===== src/rtl/cspi_pkg.sv =====
// Shared definitions for the control SPI responder: frame size, FSM states
// and default device/broadcast/status bytes.
package cspi_pkg;

    localparam int FRAME_BITS = 32;

    localparam logic [7:0] DEF_DEV_ID   = 8'h01;
    localparam logic [7:0] DEF_BCAST_ID = 8'hFF;
    localparam logic [7:0] DEF_STATUS   = 8'hA5;

    typedef enum logic [1:0] {
        WAIT_IDLE = 2'd0,
        IDLE      = 2'd1,
        SHIFT     = 2'd2
    } state_t;

endpackage


===== src/rtl/cspi_sync_edge.sv =====
// Two-flop synchronizer for one asynchronous SPI pin, followed by a
// registered edge detector producing one-cycle rise/fall pulses.
module cspi_sync_edge #(
    parameter logic RST_VAL = 1'b0
) (
    input  logic clk,
    input  logic rst,
    input  logic din,
    output logic lvl,
    output logic rise,
    output logic fall
);

    logic s1;
    logic s2;
    logic prev;

    // Bring the pin into the clk domain.
    always_ff @(posedge clk or posedge rst) begin
        if (rst) begin
            s1 <= RST_VAL;
            s2 <= RST_VAL;
        end else begin
            s1 <= din;
            s2 <= s1;
        end
    end

    // Compare against the previous synchronized value; pulses are registered.
    always_ff @(posedge clk or posedge rst) begin
        if (rst) begin
            prev <= RST_VAL;
            rise <= 1'b0;
            fall <= 1'b0;
        end else begin
            prev <= s2;
            rise <= s2 & ~prev;
            fall <= ~s2 & prev;
        end
    end

    assign lvl = s2;

endmodule


===== src/rtl/cspi_slave.sv =====
// Control SPI responder: oversamples csn/sck/mosi with clk_sys, shifts in
// 32-bit command frames, filters them by device ID and strobes cmd_vld.
// MISO returns STATUS followed by a one-byte-delayed echo of the frame.
module cspi_slave
    import cspi_pkg::*;
#(
    parameter logic [7:0] DEV_ID   = DEF_DEV_ID,
    parameter logic [7:0] BCAST_ID = DEF_BCAST_ID,
    parameter logic [7:0] STATUS   = DEF_STATUS
) (
    input  logic       clk_sys,
    input  logic       rst,
    input  logic       cspi_csn,
    input  logic       cspi_sck,
    input  logic       cspi_mosi,
    output logic       cspi_miso,
    output logic [7:0] cmd_dev_id,
    output logic [7:0] cmd_mod_id,
    output logic [7:0] cmd_addr,
    output logic [7:0] cmd_data,
    output logic       cmd_vld,
    output logic       frm_err,
    output state_t     fsm_state
);

    localparam logic [5:0] CNT_FULL = 6'(FRAME_BITS);
    localparam logic [5:0] CNT_SAT  = 6'(FRAME_BITS + 1);

    logic csn_lvl, csn_rise, csn_fall;
    logic sck_lvl, sck_rise, sck_fall;
    logic mosi_s1, mosi_s2;

    state_t      state, next_state;
    logic [5:0]  bit_cnt;
    logic [31:0] rx;
    logic [7:0]  tx;
    logic [1:0]  settle_cnt;

    logic bus_idle;
    logic id_match;
    logic start, shift_rx, shift_tx, accept, bad_len;

    cspi_sync_edge #(.RST_VAL(1'b1)) u_csn (
        .clk  (clk_sys),
        .rst  (rst),
        .din  (cspi_csn),
        .lvl  (csn_lvl),
        .rise (csn_rise),
        .fall (csn_fall)
    );

    cspi_sync_edge #(.RST_VAL(1'b0)) u_sck (
        .clk  (clk_sys),
        .rst  (rst),
        .din  (cspi_sck),
        .lvl  (sck_lvl),
        .rise (sck_rise),
        .fall (sck_fall)
    );

    // MOSI only needs synchronizing; it is sampled on the sck rise pulse.
    always_ff @(posedge clk_sys or posedge rst) begin
        if (rst) begin
            mosi_s1 <= 1'b0;
            mosi_s2 <= 1'b0;
        end else begin
            mosi_s1 <= cspi_mosi;
            mosi_s2 <= mosi_s1;
        end
    end

    // Bus idle = deselected with sck at its mode-0 rest level.
    assign bus_idle = csn_lvl & ~sck_lvl;
    assign id_match = (rx[31:24] == DEV_ID) || (rx[31:24] == BCAST_ID);

    // State register.
    always_ff @(posedge clk_sys or posedge rst) begin
        if (rst) state <= WAIT_IDLE;
        else     state <= next_state;
    end

    // Next state and per-cycle datapath controls; csn rise beats any sck edge.
    always_comb begin
        next_state = state;
        start      = 1'b0;
        shift_rx   = 1'b0;
        shift_tx   = 1'b0;
        accept     = 1'b0;
        bad_len    = 1'b0;
        case (state)
            WAIT_IDLE: begin
                // Synchronizer flops reset high, so require three consecutive
                // idle samples: a csn held low through reset is not mistaken
                // for a fresh frame start.
                if (bus_idle && settle_cnt == 2'd2) next_state = IDLE;
            end
            IDLE: begin
                if (csn_fall) begin
                    next_state = SHIFT;
                    start      = 1'b1;
                end
            end
            SHIFT: begin
                if (csn_rise) begin
                    next_state = IDLE;
                    if (bit_cnt == CNT_FULL) accept  = id_match;
                    else                     bad_len = 1'b1;
                end else begin
                    shift_rx = sck_rise;
                    shift_tx = sck_fall;
                end
            end
            default: next_state = WAIT_IDLE;
        endcase
    end

    // Count consecutive idle cycles while waiting for a clean bus.
    always_ff @(posedge clk_sys or posedge rst) begin
        if (rst) begin
            settle_cnt <= 2'd0;
        end else if (state == WAIT_IDLE && bus_idle) begin
            if (settle_cnt != 2'd2) settle_cnt <= settle_cnt + 2'd1;
        end else begin
            settle_cnt <= 2'd0;
        end
    end

    // Receive side: bit counter (saturating) and rx shifter.
    always_ff @(posedge clk_sys or posedge rst) begin
        if (rst) begin
            bit_cnt <= 6'd0;
            rx      <= 32'd0;
        end else if (start) begin
            bit_cnt <= 6'd0;
        end else if (shift_rx) begin
            rx <= {rx[30:0], mosi_s2};
            if (bit_cnt != CNT_SAT) bit_cnt <= bit_cnt + 6'd1;
        end
    end

    // Transmit side: STATUS first, then echo each completed byte.
    always_ff @(posedge clk_sys or posedge rst) begin
        if (rst) begin
            tx <= 8'd0;
        end else if (start) begin
            tx <= STATUS;
        end else if (shift_tx) begin
            if (bit_cnt == 6'd8 || bit_cnt == 6'd16 || bit_cnt == 6'd24) tx <= rx[7:0];
            else                                                          tx <= {tx[6:0], 1'b0};
        end
    end

    // Command outputs: fields hold until the next accepted frame.
    always_ff @(posedge clk_sys or posedge rst) begin
        if (rst) begin
            cmd_dev_id <= 8'd0;
            cmd_mod_id <= 8'd0;
            cmd_addr   <= 8'd0;
            cmd_data   <= 8'd0;
            cmd_vld    <= 1'b0;
            frm_err    <= 1'b0;
        end else begin
            cmd_vld <= accept;
            frm_err <= bad_len;
            if (accept) begin
                cmd_dev_id <= rx[31:24];
                cmd_mod_id <= rx[23:16];
                cmd_addr   <= rx[15:8];
                cmd_data   <= rx[7:0];
            end
        end
    end

    assign cspi_miso = (state == SHIFT) ? tx[7] : 1'b0;
    assign fsm_state = state;

endmodule

===== config.mk =====
export PLATFORM = asap7
export DESIGN_NAME = cspi_slave
export DESIGN_NICKNAME = d
export VERILOG_FILES = /design/src/rtl/cspi_pkg.sv /design/src/rtl/cspi_sync_edge.sv /design/src/rtl/cspi_slave.sv
export SDC_FILE = /design/constraint.sdc
export NUM_CORES = 1
export LEC_CHECK = 0
export BUFFER_PORTS_ARGS = -buffer_cell BUFx2_ASAP7_75t_R
export CORE_ASPECT_RATIO = 1.4
export CORE_UTILIZATION = 55
export CORNER = TC
export DETAILED_ROUTE_END_ITERATION = 8
export GPL_TIMING_DRIVEN = 0
export PLACE_DENSITY = 0.88
export SETUP_SLACK_MARGIN = 50.0
export SYNTH_ARGS = -nofsm -noshare
export SYNTH_HDL_FRONTEND = slang
export SYNTH_SLANG_ARGS = --single-unit

===== constraint.sdc =====
# times in ps, capacitances in fF
create_clock -name clk_sys -period 560 [get_ports clk_sys]
set_input_delay 112 -clock clk_sys [delete_from_list [all_inputs] [get_ports clk_sys]]
set_output_delay 112 -clock clk_sys [all_outputs]
set_load 5 [all_outputs]

==> results of run 1 <==
-- worst max-delay path: cells and delay by family, from the launching register on --
kind          cells  cell delay, ps
flops             1              85
buf+inv           2              50
simple gates      1              28
-- worst min-delay path by stage --
| stage | startpoint | endpoint |
|---|---|---|
| 2_1_floorplan | mosi_s1$_DFF_PP0_ | mosi_s2$_DFF_PP0_ |
| 3_3_place_gp | mosi_s1$_DFF_PP0_ | mosi_s2$_DFF_PP0_ |
| 3_5_place_dp | mosi_s1$_DFF_PP0_ | mosi_s2$_DFF_PP0_ |
| 4_1_cts | cspi_csn | u_csn.s1$_DFF_PP1_ |
| 5_1_grt | cspi_csn | u_csn.s1$_DFF_PP1_ |
| 6_report | cspi_csn | u_csn.s1$_DFF_PP1_ |
-- power by group through the flow --
| stage | logic, mW | registers (mW) | clock network [mW] |
|---|---|---|---|
| global placement | 0.124 | 0.248 | 0 |
| CTS | 0.130 | 0.245 | 0.111 |
| global route | 0.137 | 0.248 | 0.116 |
| floorplan | 0.115 | 0.243 | 0 |
| finish | 0.130 | 0.245 | 0.110 |
| detailed placement | 0.130 | 0.250 | 0 |
-- kinds of logic after synthesis --
kind of cell	share of synthesized area
other	0.000715
DFF	0.595
buffers and inverters	0.0663
AOI/OAI and AO/OA	0.149
and+or+nand+nor	0.184
xor gates and xnor gates	0.00524
-- sequential cells by signal, indices dropped and copies added, names as in the netlist, 2 cells and up --
name,cells
rx,32
cmd_addr,8
cmd_data,8
cmd_dev_id,8
cmd_mod_id,8
tx,8
bit_cnt,6
fsm_state,2
settle_cnt,2
-- layout make-up --
cell class | count | area, sq um | area share
buffer | 14 | 1.74 | 0.0236
clock buffer | 12 | 1.27 | 0.0173
clock inverter | 4 | 0.335 | 0.00457
inverter | 51 | 2.35 | 0.0320
multi-input combinational | 208 | 20.7 | 0.282
sequential | 96 | 36.4 | 0.496
tap | 90 | 2.62 | 0.0357
tie | 96 | 4.20 | 0.0572
timing repair buffer | 43 | 3.86 | 0.0526
-- synthesized netlist by cell type, drive strengths merged, types with 3 or more instances --
cell	count
DFFASRHQN	96
INV	51
AND2	43
AOI21	41
NAND2	33
OA21	27
BUF	14
OR3	13
AND3	12
AO21	10
NOR2	7
AND4	6
OAI21	5
OR2	3
OR4	3
-- per-layer routing --
layer,vias up,share of wire,global-route usage
M1,1381,-,-
M2,2057,0.32,0.155
M3,209,0.57,0.174
M4,37,0.081,0.0234
M5,0,0.023,0.0240
M6,0,0,0
M7,-,0,0
-- per-stage QoR --
step,hold WS (ps),total power [mW],setup TNS [ps],setup slack [ps],util
after detailed placement,47.9,0.380,0,237,0.668
after global placement,46.7,0.372,-38.7,-12.9,0.659
after global routing,37.1,0.501,0,208,0.683
after floorplan,46.6,0.359,0,78.3,-
after CTS,42.0,0.486,0,219,0.683
final,42.5,0.485,0,217,0.683
-- cells in the final DEF (no fill, tap or decap) --
master,netlist,routed
OA21x2,27,27
INVx4,0,3
BUFx2,9,52
OR3x1,13,13
AOI21x1,41,41
OA211x2,1,1
AND3x1,11,11
OR4x1,3,3
XOR2x2,1,1
NOR2x1,7,7
BUFx10,0,1
NAND3x1,1,1
AND4x1,1,1
DFFASRHQNx1,96,96
BUFx4,0,9
INVx3,0,2
BUFx6f,2,2
INVx6,1,1
INVx2,1,1
BUFx24,0,2
INVx1,49,48
OR2x2,2,2
AND2x4,2,2
AND2x2,41,41
AND4x2,5,5
OR2x4,1,1
OAI21x1,5,5
AO21x1,10,10
TIEHIx1,1,96
BUFx12f,3,3
NAND2x1,33,33
AND3x4,1,1
XNOR2x2,1,1
AND5x1,1,1
==> flow_summary.toml, run 1 <==
[status]
status = "complete, no violations"

[placed_design]
placedCellCount = 598
io_buffer_count = 41
gp_congestion = 0.534
dp_hpwl_um = 724
dpl_cell_area_sq_um = 71.8

[yosys]
synth.top_cell.area_share = 0.595
synth_top_cell_by_area = "DFFASRHQNx1"
synthFlopType = "DFFASRHQNx1"
synth-seq-cells = 96
synth.area.top_cells = "DFFASRHQNx1 59%, AOI21x1 7.8%, AND2x2 5.9%"
netlist_area_sq_um = 61.2
avgSynthCellArea_sq_um = 0.165
synth.distinct_cells = 29
yosysWarnings = 1
synth_cells = 370
ys_seq_area_frac = 0.595
async_flop_share = 1.00

[critical_path]
crit_chain = "INVx2 > AND3x1 > BUFx2"
critPathMaxFanout = 7
crit_path_start_kind = "register"
cp-end-kind = "output pin"
r2r_end = "cmd_dev_id[0]$_DFFE_PP0P_"
crit_arrival_ps = 231
reg2reg_slack_ps = 230
r2r_start = "bit_cnt[1]$_DFFE_PP0P_"
worstSetupStartpoint = "fsm_state[1]$_DFFE_PP0P_"
r2r_cells = 7
cpPeakStageDelay_ps = 85
cp.required_ps = 448
setup.worst_path.end = "cspi_miso"
crit_slowest_cell = "DFFASRHQNx1"
crit_type = "register to output pin"

[drt]
route.m3.wl_um = 544
drtIter0Drc = 65
avgViaCountPerCell = 6.00
post_drt_wl_per_cell_um = 1.54
routed_wl_um = 948
drc = 0
drtAntennaViolNets = 0
wl_m2_um = 303
dr_wl_m4_um = 77
dr.pass1.iters = 3
vias = 3684

[clocking]
clock_path_buffers = 2
h-tree-depth = 3
clock-root-buffer = "BUFx4"
cts_sinks = 96
cts_made_buffers = 9
clock_latency_ps = 66
clk_pin_slew_ps = 27
cts_setup_buffers = 0
cts_resized = 0
ctsHoldBuffers = 0
cts_tree = "built"

[sta]
slew_headroom = 0.667
hold_violations = 0
grt_setup_unrepaired = "false"
slew_viol_final = 0
period_share = 0.613
finalSetupViolations = 0
finalCriticalPeriod_ps = 343
finClkSkew_ps = 4.83
fmax_ghz = 2.91
tightest_slew_ps = 107

[floorplanning]
num_io_pins = 42
die-area_sq_um = 158
die_x_um = 10.9
start_util = 0.568
die_h_um = 14.5
core_area_sq_um = 108
num_rows = 45

[finish]
antenna_cells = 0
final_cells = 614
area_delta_synth_final_pct = 20.1
layout-drive-gt1-share = 0.302
finalInstanceArea_sq_um = 73.4
fill_cells = 542
fin_nets = 524

[pwr]
seqPwrFrac = 0.505
switchingPower_uw = 175
p_leak_nw = 54.2
p_sw_frac = 0.362
peakVddDrop_mv = 1.83
powerDensity_mw_per_mm2 = 6600
clock_power_share = 0.226
comb_power_share = 0.269
internal_power_uw = 309

[run]
max-cap-violations = 0

[grt]
grt_start_max_net_pins = 47
grt_pass1_vias = 3557
globalRouteOverflowTotal = 0
grt_usage = 0.0773
grt_first_pass_wirelength_um = 1600

[worst_hold_path]
min_path_type = "primary input to register"
hold_depth = 1
(Power assumes the default switching activity.)
==> run 2, diff against run 1 <==
--- a/config.mk
+++ b/config.mk
@@ -7,11 +7,11 @@
 export LEC_CHECK = 0
 export BUFFER_PORTS_ARGS = -buffer_cell BUFx2_ASAP7_75t_R
 export CORE_ASPECT_RATIO = 1.4
-export CORE_UTILIZATION = 55
+export CORE_UTILIZATION = 54
 export CORNER = TC
 export DETAILED_ROUTE_END_ITERATION = 8
 export GPL_TIMING_DRIVEN = 0
-export PLACE_DENSITY = 0.88
+export PLACE_DENSITY = 0.9
 export SETUP_SLACK_MARGIN = 50.0
 export SYNTH_ARGS = -nofsm -noshare
 export SYNTH_HDL_FRONTEND = slang
==> constraint.sdc (replaced) <==
# times in ps, capacitances in fF
create_clock -name clk_sys -period 300 [get_ports clk_sys]
set_input_delay 60 -clock clk_sys [delete_from_list [all_inputs] [get_ports clk_sys]]
set_output_delay 60 -clock clk_sys [all_outputs]
set_load 5 [all_outputs]
==> flow_summary.toml, run 2 (synthesis gave the netlist of run 1 again) <==
[status]
status = "complete, no violations"

[drt]
routed_wl_um = 1090
drtIter0Drc = 138
wl_m2_um = 340
drc = 0
post_drt_wl_per_cell_um = 1.67
dr_wl_m4_um = 75
dr.pass1.iters = 4
vias = 3908
route.m3.wl_um = 636
drtAntennaViolNets = 0
avgViaCountPerCell = 5.99

[grt]
grt_first_pass_wirelength_um = 1700
globalRouteOverflowTotal = 0
grt_pass1_vias = 3716
grt_start_max_net_pins = 48
grt_usage = 0.0807

[pwr]
comb_power_share = 0.348
total_power_mw = 1.04
seqPwrFrac = 0.442
internal_power_uw = 676
peakVddDrop_mv = 4.23
p_leak_nw = 72.4
powerDensity_mw_per_mm2 = 12900
clock_power_share = 0.210
switchingPower_uw = 368
p_sw_frac = 0.352

[critical_path]
cp-end-kind = "register"
critPathMaxFanout = 4
setup.worst_path.end = "bit_cnt[5]$_DFFE_PP0P_"
crit_slowest_cell = "DFFASRHQNx1"
worstSetupStartpoint = "fsm_state[0]$_DFFE_PP0P_"
crit_chain = "BUFx3 > INVx3 > OR4x1 > BUFx6f > OR4x1 > XNOR2x2 > AND2x2"
r2r_cells = 7
cp.required_ps = 348
cpMostUsedCell = "OR4x1"
crit_path_start_kind = "register"
crit_arrival_ps = 323
reg2reg_slack_ps = 25
cpPeakStageDelay_ps = 64
r2r_start = "fsm_state[0]$_DFFE_PP0P_"
r2r_end = "bit_cnt[5]$_DFFE_PP0P_"
crit_type = "register to register"

[finish]
fin_nets = 560
antenna_cells = 0
final_cells = 652
area_delta_synth_final_pct = 32.2
largest_reg_flops = 32
mostFrequentLayoutCells = "96 x DFFASRHQNx1, 96 x TIEHIx1, 47 x INVx1, 43 x BUFx2, 41 x AOI21x1"
final_core_util = 0.726
largest_register = "rx"
layout-drive-gt1-share = 0.354

[floorplanning]
die_x_um = 11.0
die_h_um = 14.6
die-area_sq_um = 160
start_util = 0.549
core_area_sq_um = 111
num_io_pins = 42
num_rows = 46

[sta]
hold_violations = 0
fmax_ghz = 3.64
tightest_slew_ps = 61.9
grt_setup_unrepaired = "true"
finalSetupViolations = 0
finClkSkew_ps = 5.18
finalCriticalPeriod_ps = 275
slew_viol_final = 0
slew_headroom = 0.807
fin_hold_ws_ps = 6.61
period_share = 0.916

[clocking]
clk_pin_slew_ps = 29
clock_latency_ps = 66
cts_made_buffers = 9
clock_path_buffers = 2
h-tree-depth = 3
cts_sinks = 96
clock-root-buffer = "BUFx4"
cts_tree = "built"

[placed_design]
dp_hpwl_um = 711
io_buffer_count = 41
gp_congestion = 0.524
placedCellCount = 600

[worst_hold_path]
hold_depth = 2
min_path_type = "primary input to register"

[run]
max-cap-violations = 0
-- run 2: through the flow --
stage | worst slack, ps | TNS, ps | area (sq um)
6_report | 25.3 | 0 | 80.9
5_1_grt | 20.9 | 0 | 80.9
4_1_cts | 31.1 | 0 | 76.8
3_5_place_dp | -17.7 | -429 | 72.5
3_3_place_gp | -14.0 | -315 | 71.7
2_1_floorplan | 3.36 | 0 | 66.0
-- run 2: critical path, delay by kind of cell (launching register included) --
family | cells | cell delay (ps)
and+or+nand+nor | 3 | 101
DFF | 1 | 64
buffers and inverters | 3 | 59
xor gates and xnor gates | 1 | 32
-- run 2: cell type report --
| cell class | count | area, sq um |
|---|---|---|
| plain buffers | 14 | 2.73 |
| clock buffers | 11 | 1.30 |
| clock inverters | 5 | 0.467 |
| fillers | 469 | 30.5 |
| inverters | 51 | 2.38 |
| multi-input cells | 208 | 22.5 |
| flip-flops and latches | 96 | 36.4 |
| well taps | 92 | 2.68 |
| tie cells | 96 | 4.20 |
| repair buffers | 79 | 8.22 |
-- run 2: what timing repair did --
item                                   in CTS  in global routing
pin swaps                                   7                 12
setup buffers                              22                  6
setup endpoints to repair                  45                 81
cloned                                      1                  3
gates resized for setup                    10                 59
hold buffers                                4                  0
endpoints found under the hold margin      13                  0
-- run 2: worst min path at each step --
stage                                 start                  to  slack (ps)
after detailed placement  mosi_s1$_DFF_PP0_   mosi_s2$_DFF_PP0_          48
final                              cspi_csn  u_csn.s1$_DFF_PP1_           7
after CTS                          cspi_csn  u_csn.s1$_DFF_PP1_           6
after global placement    mosi_s1$_DFF_PP0_   mosi_s2$_DFF_PP0_          47
after global routing               cspi_csn  u_csn.s1$_DFF_PP1_           3
after floorplan           mosi_s1$_DFF_PP0_   mosi_s2$_DFF_PP0_          47
-- run 2: power groups by stage --
stage          sequential (mW)  combinational (mW)  clock (mW)
2_1_floorplan            0.454               0.219           0
3_3_place_gp             0.464               0.236           0
3_5_place_dp             0.466               0.246           0
4_1_cts                  0.451               0.291       0.221
5_1_grt                  0.467               0.376       0.231
6_report                 0.461               0.363       0.219
-- run 2: per-layer routing --
layer | part of all wire | global-route usage
M2 | 0.31 | 0.162
M3 | 0.59 | 0.184
M4 | 0.069 | 0.0209
M5 | 0.030 | 0.0248
M6 | 0 | 0
M7 | 0 | 0
==> run 3, diff against run 2 <==
--- a/config.mk
+++ b/config.mk
@@ -10,9 +10,9 @@
 export CORE_UTILIZATION = 54
 export CORNER = TC
 export DETAILED_ROUTE_END_ITERATION = 8
-export GPL_TIMING_DRIVEN = 0
 export PLACE_DENSITY = 0.9
 export SETUP_SLACK_MARGIN = 50.0
 export SYNTH_ARGS = -nofsm -noshare
 export SYNTH_HDL_FRONTEND = slang
 export SYNTH_SLANG_ARGS = --single-unit
+export TNS_END_PERCENT = 50
==> flow_summary.toml, run 3 (synthesis gave the netlist of run 1 again) <==
[placed_design]
gp_congestion = 0.537
dp_hpwl_um = 686
io_buffer_count = 41
dpl_cell_area_sq_um = 70.5

[drt]
routed_wl_um = 1010
vias = 3784
drtIter0Drc = 83
drtAntennaViolNets = 0
avgViaCountPerCell = 5.97
dr.pass1.iters = 3
post_drt_wl_per_cell_um = 1.59
drc = 0

[critical_path]
crit_chain = "INVx2 > BUFx6f > AND4x2 > AND2x4 > OAI21x1 > BUFx6f > INVx5 > BUFx12f > NAND2x1 > OA21x2"
crit_type = "register to register"
crit_slowest_cell = "DFFASRHQNx1"
reg2reg_slack_ps = 30
cpPeakStageDelay_ps = 72
crit_path_start_kind = "register"
worstSetupStartpoint = "fsm_state[1]$_DFFE_PP0P_"
critPathMaxFanout = 7
crit_arrival_ps = 330
cp.required_ps = 361
r2r_start = "fsm_state[1]$_DFFE_PP0P_"
cpMostUsedCell = "BUFx6f"
cp-end-kind = "register"

[clocking]
clock_path_buffers = 2
clock-root-buffer = "BUFx4"
clk_pin_slew_ps = 26
cts_sinks = 96
cts_tree = "built"
h-tree-depth = 3
clock_latency_ps = 65
cts_made_buffers = 9

[floorplanning]
start_util = 0.549
num_rows = 46
die_h_um = 14.6
die-area_sq_um = 160
num_io_pins = 42
core_area_sq_um = 111
die_x_um = 11.0

[pwr]
peakVddDrop_mv = 3.99
p_leak_nw = 59.1
total_power_uw = 983
powerDensity_mw_per_mm2 = 13000

[finish]
multi_input_area_sq_um = 21.1
fill_cells = 500
layout-drive-gt1-share = 0.338
mostFrequentLayoutCells = "96 x DFFASRHQNx1, 96 x TIEHIx1, 48 x INVx1, 44 x BUFx2"
antenna_cells = 0
fin_nets = 542
area_delta_synth_final_pct = 23.8
largest_reg_flops = 32
largest_register = "rx"
finalInstanceArea_sq_um = 75.7
register_area_sq_um = 36.4

[sta]
period_share = 0.899
grt_setup_unrepaired = "true"
fin_hold_ws_ps = 9.11
slew_viol_final = 0
finalSetupViolations = 0
hold_violations = 0
finClkSkew_ps = 4.29
slew_headroom = 0.578
fmax_ghz = 3.71
finalCriticalPeriod_ps = 270
tightest_slew_ps = 135

[run]
max-cap-violations = 0

[grt]
grt_pass1_vias = 3617
grt_usage = 0.0779
grt_first_pass_wirelength_um = 1630
globalRouteOverflowTotal = 0
grt_start_max_net_pins = 45

[worst_hold_path]
min_path_type = "primary input to register"
min_from = "cspi_csn"

[status]
status = "complete, no violations"
==> run 3: layout make-up <==
| cell class | count | area share |
|---|---|---|
| repair buffers | 71 | 0.0847 |
| multi-input cells | 208 | 0.278 |
| repair inverters | 4 | 0.00597 |
| clock buffers | 16 | 0.0281 |
| well taps | 92 | 0.0354 |
| tie cells | 96 | 0.0554 |
| flip-flops and latches | 96 | 0.481 |
| inverters | 51 | 0.0314 |
==> run 3: what timing repair did <==
action / 4_1_cts / 5_1_grt
hold endpoints to repair: 3 / 0
setup buffers: 7 / 7
hold buffers: 3 / 0
gates cloned: 3 / 2
endpoints found under the setup margin: 59 / 80
gates resized for setup: 11 / 15
pin swaps: 1 / 4
==> run 3: metal layers <==
layer,vias up,GRT usage,routed length [um]
M1,1417,-,-
M3,182,0.173,562
M5,0,0.0240,27
M7,-,0,0
M4,34,0.0262,84
M2,2151,0.156,334
M6,0,0,0
==> run 3: worst paths after layout <==
check,to,cells past startpoint
setup reg to reg,cmd_addr[0]$_DFFE_PP0P_,10
setup / recovery,cmd_addr[0]$_DFFE_PP0P_,10
hold / removal,u_csn.s1$_DFF_PP1_,2
hold reg to reg,u_csn.lvl$_DFF_PP1_,1
max in group asynchronous,rx[11]$_DFFE_PP0P_,3
min in group asynchronous,cmd_addr[4]$_DFFE_PP0P_,2
==> run 3: critical path, delay by kind of cell, from the launching register on <==
kind,cells,cell delay [ps]
DFF,1,72
AOI/OAI and AO/OA,2,32
buffers and inverters,5,95
and+or+nand+nor,3,62
==> run 3: through the flow <==
step	setup TNS, ps	cells	util	worst slack [ps]
after floorplan	-0.978	465	-	-0.978
final	0	634	0.680	30.4
after global routing	0	634	0.680	22.7
after CTS	0	625	0.666	33.3
after detailed placement	0	596	0.633	14.5
after global placement	0	596	0.633	18.9
==> run 3: power by group <==
part           switching, mW  internal (mW)
Sequential            0.0787          0.374
Combinational          0.137          0.145
Clock                  0.115          0.132
Total                  0.331          0.652
